==> src/rtl/alsu_tx_pkg.sv <==
// Shared types and constants for the ALSU result serial transmitter.
// Optional feature macro: ALSU_TX_PARITY_EN (adds an even parity bit to every frame).
package alsu_tx_pkg;

   typedef enum logic [2:0] {
      IDLE   = 3'd0,
      START  = 3'd1,
      DATA   = 3'd2,
      PARITY = 3'd3,
      STOP   = 3'd4
   } tx_state_e;

   localparam int         DATA_BITS = 7;
   localparam logic [7:0] OVF_MAX   = 8'hFF;

   // Even parity over one captured entry (err flag plus 6-bit result).
   function automatic logic evenParity(input logic [DATA_BITS-1:0] data);
      return ^data;
   endfunction

endpackage

==> src/rtl/alsu_result_fifo.sv <==
// Small circular FIFO holding captured ALSU entries until the serialiser takes them.
// The head word is always presented; the consumer latches it on the same edge it pops.
// Optional feature macro: ALSU_TX_PARITY_EN (not used in this file).
module alsu_result_fifo #(
   parameter int DEPTH = 8,
   parameter int WIDTH = 7
) (
   input  logic                     clk,
   input  logic                     rst,
   input  logic                     i_push,
   input  logic                     i_pop,
   input  logic [WIDTH-1:0]         i_data,
   output logic [WIDTH-1:0]         o_headData,
   output logic                     o_full,
   output logic                     o_empty,
   output logic [$clog2(DEPTH):0]   o_count
);

   localparam int PTR_W = $clog2(DEPTH);

   logic [WIDTH-1:0] r_mem [DEPTH];
   logic [PTR_W-1:0] r_wrPtr;
   logic [PTR_W-1:0] r_rdPtr;
   logic [PTR_W:0]   r_count;

   // Storage array; contents need no reset because the count gates every read.
   always_ff @(posedge clk) begin
      if (i_push) begin
         r_mem[r_wrPtr] <= i_data;
      end
   end

   // Pointers wrap naturally at DEPTH; the extra count bit separates full from empty.
   always_ff @(posedge clk or posedge rst) begin
      if (rst) begin
         r_wrPtr <= '0;
         r_rdPtr <= '0;
         r_count <= '0;
      end else begin
         if (i_push) begin
            r_wrPtr <= r_wrPtr + 1'b1;
         end
         if (i_pop) begin
            r_rdPtr <= r_rdPtr + 1'b1;
         end
         case ({i_push, i_pop})
            2'b10:   r_count <= r_count + 1'b1;
            2'b01:   r_count <= r_count - 1'b1;
            default: r_count <= r_count;
         endcase
      end
   end

   assign o_headData = r_mem[r_rdPtr];
   assign o_full     = (r_count == (PTR_W+1)'(DEPTH));
   assign o_empty    = (r_count == '0);
   assign o_count    = r_count;

endmodule

==> src/rtl/alsu_result_tx.sv <==
// Captures qualified ALSU results into a FIFO and drains them as framed LSB-first
// serial words on a single idle-high line. Overflowing captures are dropped and counted.
// Optional feature macro: ALSU_TX_PARITY_EN (even parity bit after err, 10-bit frames);
// without it frames are start + 7 data + stop.
module alsu_result_tx
   import alsu_tx_pkg::*;
#(
   parameter int DEPTH    = 8,
   parameter int BAUD_DIV = 4
) (
   input  logic                     clk,
   input  logic                     rst,
   input  logic                     i_in_valid,
   input  logic [5:0]               i_in_out,
   input  logic [15:0]              i_in_leds,
   input  logic                     i_tx_en,
   output logic                     o_tx,
   output logic                     o_tx_busy,
   output logic [$clog2(DEPTH):0]   o_fifo_count,
   output logic [7:0]               o_ovf_cnt
);

   localparam int BAUD_W = $clog2(BAUD_DIV + 1);
   localparam int BIT_W  = $clog2(DATA_BITS);

   tx_state_e            r_state;
   tx_state_e            w_nextState;
   logic [DATA_BITS-1:0] r_shift;
   logic [DATA_BITS-1:0] w_nextShift;
   logic [BIT_W-1:0]     r_bitCnt;
   logic [BIT_W-1:0]     w_nextBitCnt;
   logic [BAUD_W-1:0]    r_baudCnt;
   logic [BAUD_W-1:0]    w_nextBaudCnt;
   logic                 r_tx;
   logic                 w_nextTx;
   logic                 r_busy;
   logic [7:0]           r_ovfCnt;
`ifdef ALSU_TX_PARITY_EN
   logic                 r_parity;
   logic                 w_nextParity;
`endif

   logic                 w_push;
   logic                 w_pop;
   logic                 w_full;
   logic                 w_empty;
   logic                 w_startOk;
   logic                 w_baudEnd;
   logic [DATA_BITS-1:0] w_entry;
   logic [DATA_BITS-1:0] w_headData;

   assign w_entry   = {|i_in_leds, i_in_out};
   assign w_startOk = i_tx_en && !w_empty;
   assign w_baudEnd = (r_baudCnt == BAUD_W'(BAUD_DIV - 1));
   assign w_push    = i_in_valid && (!w_full || w_pop);

   alsu_result_fifo #(
      .DEPTH (DEPTH),
      .WIDTH (DATA_BITS)
   ) u_fifo (
      .clk        (clk),
      .rst        (rst),
      .i_push     (w_push),
      .i_pop      (w_pop),
      .i_data     (w_entry),
      .o_headData (w_headData),
      .o_full     (w_full),
      .o_empty    (w_empty),
      .o_count    (o_fifo_count)
   );

   // Next-state and next-line decode; the line value is computed one edge ahead so tx is registered.
   always_comb begin
      w_nextState   = r_state;
      w_nextShift   = r_shift;
      w_nextBitCnt  = r_bitCnt;
      w_nextBaudCnt = w_baudEnd ? '0 : r_baudCnt + 1'b1;
      w_nextTx      = 1'b1;
      w_pop         = 1'b0;
`ifdef ALSU_TX_PARITY_EN
      w_nextParity  = r_parity;
`endif
      case (r_state)
         IDLE: begin
            w_nextBaudCnt = '0;
            w_pop         = w_startOk;
         end
         START: begin
            w_nextTx = 1'b0;
            if (w_baudEnd) begin
               w_nextState = DATA;
               w_nextTx    = r_shift[0];
            end
         end
         DATA: begin
            w_nextTx = r_shift[0];
            if (w_baudEnd) begin
               if (r_bitCnt == BIT_W'(DATA_BITS - 1)) begin
`ifdef ALSU_TX_PARITY_EN
                  w_nextState = PARITY;
                  w_nextTx    = r_parity;
`else
                  w_nextState = STOP;
                  w_nextTx    = 1'b1;
`endif
               end else begin
                  w_nextBitCnt = r_bitCnt + 1'b1;
                  w_nextShift  = r_shift >> 1;
                  w_nextTx     = r_shift[1];
               end
            end
         end
`ifdef ALSU_TX_PARITY_EN
         PARITY: begin
            w_nextTx = r_parity;
            if (w_baudEnd) begin
               w_nextState = STOP;
               w_nextTx    = 1'b1;
            end
         end
`endif
         STOP: begin
            w_nextTx = 1'b1;
            if (w_baudEnd) begin
               w_nextState = IDLE;
               w_pop       = w_startOk;
            end
         end
         default: begin
            w_nextState   = IDLE;
            w_nextBaudCnt = '0;
         end
      endcase
      if (w_pop) begin
         w_nextState   = START;
         w_nextShift   = w_headData;
         w_nextBitCnt  = '0;
         w_nextBaudCnt = '0;
         w_nextTx      = 1'b0;
`ifdef ALSU_TX_PARITY_EN
         w_nextParity  = evenParity(w_headData);
`endif
      end
   end

   // Frame state, counters, shift register and registered line/busy outputs.
   always_ff @(posedge clk or posedge rst) begin
      if (rst) begin
         r_state   <= IDLE;
         r_shift   <= '0;
         r_bitCnt  <= '0;
         r_baudCnt <= '0;
         r_tx      <= 1'b1;
         r_busy    <= 1'b0;
`ifdef ALSU_TX_PARITY_EN
         r_parity  <= 1'b0;
`endif
      end else begin
         r_state   <= w_nextState;
         r_shift   <= w_nextShift;
         r_bitCnt  <= w_nextBitCnt;
         r_baudCnt <= w_nextBaudCnt;
         r_tx      <= w_nextTx;
         r_busy    <= (w_nextState != IDLE);
`ifdef ALSU_TX_PARITY_EN
         r_parity  <= w_nextParity;
`endif
      end
   end

   // Saturating count of captures that found the FIFO full with no pop to make room.
   always_ff @(posedge clk or posedge rst) begin
      if (rst) begin
         r_ovfCnt <= '0;
      end else if (i_in_valid && !w_push && (r_ovfCnt != OVF_MAX)) begin
         r_ovfCnt <= r_ovfCnt + 1'b1;
      end
   end

   assign o_tx      = r_tx;
   assign o_tx_busy = r_busy;
   assign o_ovf_cnt = r_ovfCnt;

endmodule

==> config.mk <==
export PLATFORM = ihp-sg13g2
export DESIGN_NAME = alsu_result_tx
export DESIGN_NICKNAME = d
export VERILOG_FILES = /design/src/rtl/alsu_tx_pkg.sv /design/src/rtl/alsu_result_fifo.sv /design/src/rtl/alsu_result_tx.sv
export SDC_FILE = /design/constraint.sdc
export NUM_CORES = 1
export LEC_CHECK = 0
export BUFFER_PORTS_ARGS = -buffer_cell sg13g2_buf_4
export CAP_MARGIN = 30
export CELL_PAD_IN_SITES_DETAIL_PLACEMENT = 2
export CELL_PAD_IN_SITES_GLOBAL_PLACEMENT = 2
export CORE_MARGIN = 24
export CORE_UTILIZATION = 49
export CTS_BUF_LIST = sg13g2_buf_8
export DETAILED_ROUTE_END_ITERATION = 10
export PLACE_DENSITY = 0.95
export SYNTH_ARGS = -nofsm -noshare
export SYNTH_HDL_FRONTEND = slang
export SYNTH_SLANG_ARGS = --single-unit
==> constraint.sdc <==
create_clock -name clk -period 2.5 [get_ports clk]
set_input_delay 0.375 -clock clk [delete_from_list [all_inputs] [get_ports clk]]
set_output_delay 0.375 -clock clk [all_outputs]
set_load 0.02 [all_outputs]
# [Word level (Yosys, flattened, before mapping)]
# Memory sizes are Yosys's and may differ from the RTL's.
# Index checks and enable logic that the tools add are counted.
[classes] addsub=7 eq_ne=10 n_mux=27 n_reduce_logical=17
[ops] op="3-bit 2-to-1 mux" n=12
[ops] op="7-bit 2-to-1 mux" n=4
[ops] op="16-bit OR reduction" n=1
[ops] op="3-bit by 1-bit adder with 3-bit output (second input constant)" n=4
[ops] op="3-bit case mux with 4 select lines" n=1
[ops] op="8-bit by 1-bit adder with 8-bit output (second input constant)" n=1
[ops] op="8-bit inequality test (second input constant)" n=1
[ops] op="4-bit case mux with 2 select lines" n=1
[ops] op="1-bit 2-to-1 mux" n=7
[ops] op="3-bit by 2-bit equality test with 1-bit output (second input constant)" n=2
[ops] op="3-bit equality test (second input constant)" n=2
[ops] op="2-bit nonzero test" n=3
[ops] op="4-bit by 1-bit adder with 4-bit output (second input constant)" n=1
[ops] op="4-bit equality test (second input constant)" n=1
[ops] op="1-bit logical AND" n=4
[ops] op="4-bit zero test" n=1
[ops] op="1-bit case mux with 2 select lines" n=2
[ops] op="4-bit by 1-bit subtractor with 4-bit output (second input constant)" n=1
[ops] op="3-bit by 1-bit equality test with 1-bit output (second input constant)" n=1
[ops] op="1-bit zero test" n=3
[ops] op="3-bit zero test" n=1
[ops] op="3-bit AND reduction" n=1
[ops] op="3-bit nonzero test" n=1
[ops] op="3-bit OR reduction" n=1
[ops] op="4 further kinds" n=4
[totals] reg_bits=36 ram_bits=56 inputBits=26 output_inout_bits=14 word_cells=72 memories=1
[memory_table] name="u_fifo.r_mem" depth=8 word_bits=7 rd=1 rd_ports_with_merged_regs=0 write_ports=1 line="alsu_result_fifo.sv:21" rtl="logic [WIDTH-1:0] r_mem [DEPTH];"

# [Logic depth before layout (Yosys ltp)]
# Gate-level depths: netlist of run 1.
[logic_depth] ltp_word=10 mapped_depth=8 depth_no_buf=5

# [Modules after synthesis]
# Synthesis of run 1 repeated with hierarchy kept, for this count alone.
[hier_totals] cells_unflattened=370 area_unflattened_um2=8207.6
[modules_own_cells] module="alsu_result_fifo" n_inst=1 cells_per_inst=200 area_each_um2=5552.0 seq_area_each_um2=3233.3
[modules_own_cells] module="alsu_result_tx" n_inst=1 cells_per_inst=170 area_each_um2=2655.6 seq_area_each_um2=1273.7

# [Least setup slack after synthesis of run 1]
# No wires, ideal clock.
[synth_path] kind="input to register" startpoint="input i_tx_en" endpoint="memory u_fifo.r_mem[7][6]" setup_ns=0.122 t_arrival_ns=1.071 path_slack_ns=1.307 path_stages=6 path_buffers=2 cell_sequence="and2_2 -> a21o_2 -> buf_8 -> and4_2 -> buf_8 -> mux2_1"
[synth_via] elab_chain_cells=7
[synth_rtl] element="start: declaration" line="alsu_result_tx.sv:16" rtl="input logic i_tx_en,"
[synth_rtl] element="1-bit logical AND *" line="alsu_result_tx.sv:53" rtl="assign w_startOk = i_tx_en && !w_empty;"
[synth_rtl] element="1-bit 2-to-1 mux" line="alsu_result_tx.sv:124" rtl="if (w_baudEnd) begin"
[synth_rtl] element="1-bit case mux with 2 select lines *" line="alsu_result_tx.sv:83" rtl="case (r_state)"
[synth_rtl] element="1-bit logical OR *" line="alsu_result_tx.sv:55" rtl="assign w_push = i_in_valid && (!w_full || w_pop);"
[synth_rtl] element="1-bit logical AND *" line="alsu_result_tx.sv:55"
[synth_rtl] element="1-bit 2-to-1 mux *" line="alsu_result_fifo.sv:28" rtl="if (i_push) begin"
[synth_rtl] element="1-bit 2-to-1 mux (not written as such) *" line="alsu_result_fifo.sv:29" rtl="r_mem[r_wrPtr] <= i_data;"
[synth_rtl] element="end: declaration" line="alsu_result_fifo.sv:21"
# Every way passes the cells marked *; elsewhere a longest branch is shown, timed or not.

# [Worst setup path after layout of run 1]
[layout_path] startpoint="register r_baudCnt[0]" endpoint="memory u_fifo.r_mem[4][0]"
[layout_via] elab_chain_cells=7
[layout_rtl] element="start: declaration" line="alsu_result_tx.sv:32" rtl="logic [BAUD_W-1:0] r_baudCnt;"
[layout_rtl] element="start signal: assignment" line="alsu_result_tx.sv:162" rtl="r_baudCnt <= w_nextBaudCnt;"
[layout_rtl] element="3-bit by 2-bit equality test with 1-bit output" line="alsu_result_tx.sv:54" rtl="assign w_baudEnd = (r_baudCnt == BAUD_W'(BAUD_DIV - 1));"
[layout_rtl] element="1-bit 2-to-1 mux" line="alsu_result_tx.sv:124"
[layout_rtl] element="1-bit case mux with 2 select lines" line="alsu_result_tx.sv:83"
[layout_rtl] element="1-bit logical OR" line="alsu_result_tx.sv:55"
[layout_rtl] element="1-bit logical AND" line="alsu_result_tx.sv:55"
[layout_rtl] element="1-bit 2-to-1 mux" line="alsu_result_fifo.sv:28"
[layout_rtl] element="1-bit 2-to-1 mux (not written as such)" line="alsu_result_fifo.sv:29"
# No other way between the ends.

==> results of run 1 <==
layout by cell type, fill, tap and decap left out, drive strengths merged:
cell type and instances:
a21oi 6, xor2 4, a22oi 3, nand4 11, xnor2 15, nor3 4, o21ai 4, dfrbpq 92
mux4 14, and2 9, tiehi 56, inv 12, a221oi 2, nor2b 4, nor4 6, nor2 17
mux2 77, buf 78, nand2 9, nand3 15, and4 4, a21o 2, nand2b 5, nand3b 2
or4 1
area by class of cell:
cell class	instances	area (um2)
fill	902	6880
timing repair buffer	61	726
sequential	92	4510
inverter	8	45.4
clock buffer	17	401
tie	56	406
clock inverter	4	21.8
multi-input combinational	214	3240
worst paths after layout:
kind	start	endpoint	slack (ns)	cells after the start
worst max-delay path	r_baudCnt[0]	u_fifo.r_mem[4][0]	0.72	5
worst min-delay path	r_shift[6]	r_shift[6]	0.29	2
worst max register to register	r_baudCnt[0]	u_fifo.r_mem[4][0]	0.72	5
worst min register to register	r_shift[6]	r_shift[6]	0.29	2
max in group asynchronous	rst	r_shift[3]	1.37	5
min in group asynchronous	rst	u_fifo.o_count[3]	0.44	2
worst min-delay path, cell delays in order, from the launching register on:
cell and delay [ns]:
dfrbpq_1 0.18, nand3_1 0.04, o21ai_1 0.04
cells by family after synthesis:
| logic type | after synthesis | share of synthesized area, % |
|---|---|---|
| xor gates and xnor gates | 19 | 3.31 |
| AOI/OAI and AO/OA | 17 | 2.22 |
| buffers and inverters | 43 | 6.99 |
| muxes | 91 | 23.2 |
| DFF | 92 | 54.1 |
| and+or+nand+nor | 87 | 10.2 |
| other | 1 | 0.0871 |
sequential cells by signal, summed over array words and instances (netlist names):
name            count
u_fifo.o_count      4
o_ovf_cnt           8
u_fifo.r_wrPtr      3
r_bitCnt            3
o_tx_busy           1
u_fifo.r_rdPtr      3
r_state             3
u_fifo.r_mem       56
r_shift             7
r_baudCnt           3
o_tx                1
metal layers:
metal	GRT usage, %	part of all wire [%]
Metal2	19.6	60
Metal3	9.33	38
Metal4	0.186	2.1
Metal5	0	0.013
power breakdown:
group	total (mW)	switching, mW	internal, mW
Sequential	3.17	0.311	2.86
Clock	0.877	0.376	0.500
Combinational	1.49	0.588	0.903
==> metrics, run 1 <==
status=finished, violations left; failing checks=max-fanout violations; chain of cells forming the critical path=nand3b_1 -> nand2_2 -> a21o_2 -> nand4_1 -> mux2_1; Top Family by Delay on Critical Path=simple AND/OR/NAND/NOR gates; Metal4 layer wire length in the routed design=approximately 320 um; RSZ-0062 raised after global routing=false; total negative slack=0 ns; crit path DAT=1.89 ns; main area contributors after synthesis=dfrbpq_1, mux2_1, mux4_1, buf_4, xnor2_1; post-layout net count=476; post-cts repair resize count=0; Antenna diodes=0; required time at the endpoint of the critical path=2.61 ns; count of final setup violators=0; cts-stage hold buffer count=0; Post-Synthesis Mean Instance Area=23.8 um2; main flop type after synthesis=dfrbpq_1; Hold/Removal Path Class=reg -> reg; cell area after placement=roughly 8900 um2; startpoint class of the critical path=register; H-tree level count=4; total of warnings raised by yosys=1; crit path kind=reg -> reg; number of buffers inserted to repair setup after CTS=0; Rows=33; Slew Viols, Final=0; Worst Hold Slack=slightly below 0.3 ns; TritonCTS clock tree=done; Static Leakage=483 nW; post-route standard cell area excluding fillers=9350 um2; Place WS=0.756 ns; final count of hold timing violations=0; number of global-route vias before repair=3249; Netlist cell types=37; period utilization=roughly 70%; number of remaining DRC errors=0; routed length on Metal2=roughly 9000 um; initial antenna violation count=0; maximum vdd drop=0.00577 V; sinks on the clock net=92; max-fanout violation count=1; total chip power=5.54 mW; post-route non-filler standard cell count=452; cells after synthesis=350; clock latency at the later pin of the worst-skew pair=between 0.2 and 0.25 ns; sum of buffers and inverters on the critical path=0; root buffer selected by CTS=buf_8; final design utilization=57.6%; first-iteration detailed-routing DRC count=74; highest fanout seen on the critical path=8; buffer depth of the longest clock path=2; clock transition at the registers of the reported paths=0.03 ns; placer congestion estimate=~0.46; average routed wire per standard cell=34.0 um; Worst Setup End Kind=register; Well Taps=0; core area=about 16000 um2; cell with the largest stage delay on the worst path=nand4_1; ratio of total power to cell area=593 nW/um2; cts bufs inserted=17; most repeated cell in the gate-level netlist after synthesis=dfrbpq_1; P&R area growth vs syn=12.1%; DR pass1 iterations=4; Slew @ Worst Pin=between 0.6 and 0.7 ns; stage delay of the slowest cell on the critical path=0.55 ns; width of the die=178 um; count of placed standard cells including taps=431; #FFs+latches synth=92; proportion of layout cells with a drive suffix above 1=14.8%; routed wire length on Metal3=5840 um; total die area=31800 um2; vias=2907; clock tree skew after final layout=0.00352 ns; HPWL after detailed placement=11300 um; number of buffers inserted by port buffering=39; remaining max-slew budget at the tightest pin=74.3%; global-route wire length before repair=24200 um; Period minus WS final=approximately 1.8 ns; chip height=approximately 180 um; count of nets left with antenna violations after detail routing=0; cell accounting for the most synthesized area=dfrbpq_1; Vias/cell=approximately 6.4; portion of synthesized cell area occupied by the leading cell type=54.1%; count of boundary I/O pins=40; Final WS setup=0.721 ns; cell area after technology mapping=8340 um2; global routing usage summed across all routing layers=between 6 and 7%; starting density of the core=approximately 50%; upper clock frequency limit=562 MHz; maximum capacitance violations=0; register area share after synthesis=54.1%; GR Overflow Total=0; aggregate routed wire length=~15000 um; maximum number of pins on one net before global-route repair=17; cell types with the highest counts after synthesis=dfrbpq_1, mux2_1, buf_4
No activity file was read; power rests on OpenSTA's default activity.
==> run 2: changes to the inputs <==
--- a/config.mk
+++ b/config.mk
@@ -5,15 +5,16 @@
 export SDC_FILE = /design/constraint.sdc
 export NUM_CORES = 1
 export LEC_CHECK = 0
+export ABC_AREA = 1
 export BUFFER_PORTS_ARGS = -buffer_cell sg13g2_buf_4
 export CAP_MARGIN = 30
 export CELL_PAD_IN_SITES_DETAIL_PLACEMENT = 2
 export CELL_PAD_IN_SITES_GLOBAL_PLACEMENT = 2
 export CORE_MARGIN = 24
-export CORE_UTILIZATION = 49
+export CORE_UTILIZATION = 36
 export CTS_BUF_LIST = sg13g2_buf_8
 export DETAILED_ROUTE_END_ITERATION = 10
-export PLACE_DENSITY = 0.95
+export PLACE_DENSITY = 0.84
 export SYNTH_ARGS = -nofsm -noshare
 export SYNTH_HDL_FRONTEND = slang
 export SYNTH_SLANG_ARGS = --single-unit
==> constraint.sdc (replaced) <==
create_clock -name clk -period 1.5 [get_ports clk]
set_input_delay 0.225 -clock clk [delete_from_list [all_inputs] [get_ports clk]]
set_output_delay 0.225 -clock clk [all_outputs]
set_load 0.02 [all_outputs]
==> run 2 against run 1 <==
Effect of this change:
- critical endpoint is now u_fifo.r_mem[5][0]
- global-route usage decreased by 1.0 points
- highest routed layer unchanged
- wire length increased by 8.8%
- synthesized cell count increased by 38%
- register-to-register slack got worse by 0.62 ns
- the run still ends with max-fanout violations unresolved
==> metrics, run 2 <==
status=finished, violations left; failing checks=max-fanout violations; final design utilization=44.9% (-13 points); number of global-route vias before repair=3954 (+22%); register ranked first by flip-flop count=u_fifo.r_mem; Worst R2R Setup Slack=0.10 ns (-0.62 ns); Well Taps=0 (unchanged); portion of synthesized cell area occupied by the leading cell type=57.5% (+3.4 points); reg-to-reg endpoint=u_fifo.r_mem[5][0]; count of final setup violators=0 (unchanged); first-iteration detailed-routing DRC count=149 (+100%); Hold Crit Endpoint=u_fifo.r_mem[1][4]; Antenna diodes=0 (unchanged); starting density of the core=37.1% (-14 points); total of warnings raised by yosys=1 (unchanged); core area=21200 um2 (+30%); TritonCTS clock tree=done; sinks on the clock net=92 (unchanged); Netlist cell types=24 (-35%); max-fanout violation count=1 (unchanged); startpoint of the most critical hold path=i_in_out[4]; cell with the largest stage delay on the worst path=dfrbpq_1; crit path DAT=1.50 ns (-0.39 ns); root buffer selected by CTS=buf_8; cts bufs inserted=17 (unchanged); Critical Path Start=r_baudCnt[1]; global routing usage summed across all routing layers=5.95% (-1.0 points); number of buffers inserted by port buffering=39 (unchanged); upper clock frequency limit=716 MHz (+27%); WP depth=12 (+7); vias=3550 (+22%); Slew Viols, Final=0 (unchanged); count of nets left with antenna violations after detail routing=0 (unchanged); cells after synthesis=482 (+38%); DR pass1 iterations=4 (unchanged); Vias/cell=5.65 (-12%); maximum number of pins on one net before global-route repair=17 (unchanged); total die area=38300 um2 (+20%); commonest non-fill, non-tap cells in the layout=dfrbpq_1, nand2_1, a21oi_1, tiehi, nor2_1; Place WS=-0.0182 ns (-0.775 ns); sequential cell area in the final layout=4510 um2 (about the same); post-layout net count=652 (+37%); remaining max-slew budget at the tightest pin=90.6% (+16 points); Post-Synthesis Mean Instance Area=16.3 um2 (-32%); global-route wire length before repair=26400 um (+8.9%); cell area after technology mapping=7840 um2 (-5.9%); sum of buffers and inverters on the critical path=2 (+2); clock transition at the registers of the reported paths=0.03 ns (about the same); Static Leakage=760 nW (+57%); Worst Setup End Kind=register; cell types with the highest counts after synthesis=dfrbpq_1, nand2_1, a21oi_1; chain of cells forming the critical path=nand2_2 -> nor2_2 -> nor2_2 -> nor2_2 -> nor2_1 -> nor2_2 -> nand2_2 -> nor3_2 -> buf_8 -> buf_1 -> nor2_1 -> a21oi_1; final count of hold timing violations=0 (unchanged); average routed wire per standard cell=26.6 um (-22%); Period minus WS final=1.40 ns (-0.383 ns); max FFs per register=56 (unchanged); width of the die=196 um (+9.6%); #FFs+latches synth=92 (unchanged); Top Family by Delay on Critical Path=simple AND/OR/NAND/NOR gates; main flop type after synthesis=dfrbpq_1; most numerous cell on the critical path=nor2_2; aggregate routed wire length=16700 um (+8.8%); most repeated cell in the gate-level netlist after synthesis=dfrbpq_1; Rows=38 (+15%); Worst Hold Slack=0.163 ns (-0.129 ns); highest fanout seen on the critical path=5 (-3); P&R area growth vs syn=21.3%; multi-input logic area=2950 um2 (-9.0%); Slew @ Worst Pin=0.237 ns (-0.408 ns); startpoint class of the critical path=register; HPWL after detailed placement=13100 um (+15%); cell accounting for the most synthesized area=dfrbpq_1; Hold/Removal Path Class=in -> reg; worst flop-to-flop path startpoint=r_baudCnt[1]; register area share after synthesis=57.5% (+3.4 points); ratio of total power to cell area=950 nW/um2 (+60%); clock latency at the later pin of the worst-skew pair=0.23 ns (about the same); initial antenna violation count=0 (unchanged); main area contributors after synthesis=dfrbpq_1, a21oi_1, nand2_1, o21ai_1, nor2_1; crit path kind=reg -> reg; proportion of layout cells with a drive suffix above 1=13.9% (-0.97 points); clock tree skew after final layout=0.00654 ns (+0.00301 ns); count of boundary I/O pins=40 (unchanged); number of inserted filler cells in the final layout=1410 (+56%); chip height=196 um (+9.6%); placer congestion estimate=0.547 (+20%); Final WS setup=0.104 ns (-0.617 ns); number of remaining DRC errors=0 (unchanged); H-tree level count=4 (unchanged); buffer depth of the longest clock path=2 (unchanged); maximum vdd drop=0.0211 V (+270%); most common library cell in the layout ignoring fill and taps=dfrbpq_1; GR Overflow Total=0 (unchanged); required time at the endpoint of the critical path=1.60 ns (-1.01 ns); R2R cell count=12 (+7); period utilization=93.1% (+22 points); hold depth=3 (+1); maximum capacitance violations=0 (unchanged); stage delay of the slowest cell on the critical path=0.19 ns (-0.36 ns)
==> run 2: cell types whose count changed after synthesis, sizes merged, moves of 36 or more <==
cell / previous run / this run
mux2: 77 / 0
nand2: 9 / 67
a21oi: 6 / 56
o21ai: 4 / 50
nor2: 17 / 58
inv: 8 / 44
==> run 2: kinds of logic (layout without fill, tap and decap cells) <==
kind of cell | after synthesis | count (layout) | share of synthesized area, %
AND/OR/NAND/NOR | 196 | 196 | 20.7
flip-flops | 92 | 92 | 57.5
buffers and inverters | 61 | 152 | 5.11
AO/OA/AOI/OAI | 117 | 117 | 13.8
other | 1 | 56 | 0.0925
XOR/XNOR | 15 | 15 | 2.78
==> run 2: how the worst max path moves through the flow <==
stage	end	slack [ns]
6_report	u_fifo.r_mem[5][0]	0.10
5_1_grt	r_shift[2]	-0.02
4_1_cts	o_ovf_cnt[6]	0.01
3_5_place_dp	u_fifo.r_mem[3][6]	-0.02
3_3_place_gp	u_fifo.r_mem[3][6]	0.08
2_1_floorplan	u_fifo.r_mem[3][6]	0.18
==> run 2: cell type report <==
| cell class | count | share of cell area (%) |
|---|---|---|
| Tie cell | 56 | 4.27 |
| Sequential cell | 92 | 47.4 |
| Timing Repair Buffer | 87 | 10.4 |
| Inverter | 44 | 2.52 |
| Clock inverter | 4 | 0.229 |
| Clock buffer | 17 | 4.22 |
| Multi-Input combinational cell | 328 | 31.0 |
==> run 2: per-layer routing <==
metal	up-vias	GRT usage, %	routed length, um
Metal5	-	0	1
Metal4	2	0.195	261
Metal3	33	8.60	6640
Metal2	1610	15.8	9810
Metal1	1905	-	-
==> run 2: report_power, final <==
group / total, mW / switching, mW / internal [mW]
Combinational: 2.40 / 1.42 / 0.973
Clock: 1.46 / 0.624 / 0.833
Sequential: 5.18 / 0.426 / 4.75
Total: 9.03 / 2.47 / 6.56
==> run 2: timing repair <==
action,4_1_cts,5_1_grt
hold buffers,0,0
pin swaps,0,3
setup buffers,1,4
cloned,0,0
gates resized for setup,0,15
setup endpoints to repair,3,51
==> run 2: through the flow <==
| stage | total power [mW] | cell area [um2] | TNS, ns | cells |
|---|---|---|---|---|
| 2_1_floorplan | 6.66 | 8240 | 0 | 537 |
| 4_1_cts | 9.05 | 9420 | 0 | 624 |
| 3_5_place_dp | 7.57 | 8980 | -0.0292 | 602 |
| 6_report | 9.03 | 9510 | 0 | 628 |
| 3_3_place_gp | 7.39 | 8980 | 0 | 602 |
| 5_1_grt | 9.57 | 9510 | -0.121 | 628 |
==> run 2: tightest hold or removal path, stage by stage <==
cell and delay [ns]:
buf_4 0.06, nand2_1 0.04, o21ai_1 0.04
==> run 3: changes to the inputs <==
--- a/config.mk
+++ b/config.mk
@@ -10,7 +10,7 @@
 export CAP_MARGIN = 30
 export CELL_PAD_IN_SITES_DETAIL_PLACEMENT = 2
 export CELL_PAD_IN_SITES_GLOBAL_PLACEMENT = 2
-export CORE_MARGIN = 24
+export CORE_MARGIN = 20
 export CORE_UTILIZATION = 36
 export CTS_BUF_LIST = sg13g2_buf_8
 export DETAILED_ROUTE_END_ITERATION = 10
==> run 3 against run 2 <==
Effect of this change:
- the run still ends with max-fanout violations unresolved
- utilization barely moved
- register-to-register slack barely moved
- highest routed layer is now Metal4
- global-route usage rose by 0.56 points
- wire length rose by 1.0%
- critical path depth did not move
- non-clock buffer count did not move
==> metrics, run 3 (synthesis results as in run 2) <==
status=finished, violations left; failing checks=max-fanout violations; commonest non-fill, non-tap cells in the layout=dfrbpq_1, nand2_1, a21oi_1, tiehi, nor2_1; clock tree skew after final layout=0.00228 ns (-0.00426 ns); crit path DAT=1.50 ns (about the same); required time at the endpoint of the critical path=1.60 ns (about the same); remaining max-slew budget at the tightest pin=90.3% (-0.22 points); root buffer selected by CTS=buf_8; post-layout net count=652 (unchanged); total negative slack=0 ns (unchanged); global routing usage summed across all routing layers=6.51% (+0.56 points); maximum capacitance violations=0 (unchanged); cts-stage hold buffer count=0 (unchanged); post-route non-filler standard cell count=628 (unchanged); buffer depth of the longest clock path=2 (unchanged); Worst Setup End Kind=register; chain of cells forming the critical path=nand2_2 -> nor2_2 -> nor2_2 -> nor2_2 -> nor2_1 -> nor2_2 -> nand3_1 -> buf_4 -> nor2_2 -> buf_8 -> nor2_1 -> a21oi_1; number of remaining DRC errors=0 (unchanged); TritonCTS clock tree=done; total die area=35200 um2 (-8.0%); count of boundary I/O pins=40 (unchanged); chip height=188 um (-4.1%); count of nets left with antenna violations after detail routing=0 (unchanged); register ranked first by flip-flop count=u_fifo.r_mem; placer congestion estimate=0.548 (+0.18%); most common library cell in the layout ignoring fill and taps=dfrbpq_1; crit path kind=reg -> reg; starting density of the core=37.1% (unchanged); maximum vdd drop=0.0129 V (-39%); Hold/Removal Path Class=in -> reg; core area=21200 um2 (unchanged); ratio of total power to cell area=953 nW/um2 (+0.41%); proportion of layout cells with a drive suffix above 1=13.4% (-0.48 points); cts bufs inserted=17 (unchanged); Worst R2R Setup Slack=0.09 ns (about the same); Slew Viols, Final=0 (unchanged); period utilization=93.7% (+0.66 points); max-fanout violation count=1 (unchanged); clock latency at the later pin of the worst-skew pair=0.23 ns (about the same); Antenna diodes=0 (unchanged); startpoint class of the critical path=register; number of inserted filler cells in the final layout=1398 (-0.85%); Period minus WS final=1.41 ns (+0.00995 ns); average routed wire per standard cell=26.9 um (+1.0%); Slew @ Worst Pin=0.242 ns (+0.00543 ns); Well Taps=0 (unchanged); sinks on the clock net=92 (unchanged); upper clock frequency limit=711 MHz (-0.71%); sum of buffers and inverters on the critical path=2 (unchanged); number of buffers inserted by port buffering=39 (unchanged); stage delay of the slowest cell on the critical path=0.20 ns (about the same); DR pass1 iterations=4 (unchanged); count of final setup violators=0 (unchanged); HPWL after detailed placement=12800 um (-2.1%); aggregate routed wire length=16900 um (+1.0%); final count of hold timing violations=0 (unchanged); most numerous cell on the critical path=nor2_2; Vias/cell=5.78 (+2.2%); clock transition at the registers of the reported paths=0.03 ns (about the same); Static Leakage=761 nW (about the same); initial antenna violation count=0 (unchanged); vias=3628 (+2.2%); maximum number of pins on one net before global-route repair=17 (unchanged); GR Overflow Total=0 (unchanged); H-tree level count=4 (unchanged); number of global-route vias before repair=3953 (-0.025%); count of placed standard cells including taps=599 (-0.50%); global-route wire length before repair=26500 um (+0.74%); max FFs per register=56 (unchanged); highest fanout seen on the critical path=8 (+3); width of the die=188 um (-4.1%); Rows=38 (unchanged); first-iteration detailed-routing DRC count=133 (-11%); Top Family by Delay on Critical Path=simple AND/OR/NAND/NOR gates; cell with the largest stage delay on the worst path=dfrbpq_1; P&R area growth vs syn=21.3% (about the same)
run 3: final cells by class:
| type | count | area, um2 | area share [%] |
|---|---|---|---|
| flip-flops and latches | 92 | 4510 | 47.4 |
| repair buffers | 87 | 989 | 10.4 |
| clock buffers | 17 | 401 | 4.22 |
| multi-input cells | 328 | 2950 | 31.0 |
| tie cells | 56 | 406 | 4.27 |
| clock inverters | 4 | 21.8 | 0.229 |
| inverters | 44 | 240 | 2.52 |
run 3: repair_timing:
action / 4_1_cts / 5_1_grt
endpoints found under the setup margin: 2 / 51
gates resized for setup: 0 / 20
pin swaps: 0 / 2
setup buffers: 1 / 7
run 3: routing by layer:
| metal | vias to the layer above | GRT usage [%] | routed length (um) |
|---|---|---|---|
| Metal5 | - | 0 | 0 |
| Metal3 | 26 | 9.47 | 6860 |
| Metal2 | 1689 | 17.5 | 9880 |
| Metal4 | 0 | 0.0757 | 139 |
| Metal1 | 1913 | - | - |
run 3: power breakdown:
group / total, mW / switching [mW] / internal, mW
clock: 1.46 / 0.629 / 0.833
sequential: 5.20 / 0.451 / 4.75
combinational: 2.40 / 1.44 / 0.964
total: 9.07 / 2.52 / 6.55
run 3: final timing paths:
kind | from | end | depth (start not counted)
worst max-delay path | r_baudCnt[1] | u_fifo.r_mem[3][6] | 12
worst min-delay path | i_in_out[5] | u_fifo.r_mem[1][5] | 3
min in group asynchronous | rst | r_shift[2] | 2
worst min register to register | r_baudCnt[0] | r_baudCnt[0] | 1
max in group asynchronous | rst | u_fifo.r_rdPtr[0] | 3
worst max register to register | r_baudCnt[1] | u_fifo.r_mem[3][6] | 12
run 3: worst reg2reg max path: stages, from the launching register on:
cell and delay (ns):
dfrbpq_1 0.20, nand2_2 0.08, nor2_2 0.10, nor2_2 0.06
nor2_2 0.07, nor2_1 0.05, nor2_2 0.14, nand3_1 0.13
buf_4 0.12, nor2_2 0.09, buf_8 0.11, nor2_1 0.04
a21oi_1 0.09
run 3: metrics by stage:
stage / cell area, um2 / setup slack [ns] / hold slack [ns] / util [%] / total power [mW]
after CTS: 9390 / 0.0268 / 0.149 / 44.3 / 9.06
final: 9510 / 0.0940 / 0.161 / 44.9 / 9.07
after detailed placement: 8950 / -0.0120 / 0.278 / 42.3 / 7.55
after global placement: 8950 / 0.0843 / 0.269 / 42.3 / 7.36
after global routing: 9510 / -0.0172 / 0.142 / 44.9 / 9.60
after floorplan: 8240 / 0.176 / 0.256 / - / 6.66
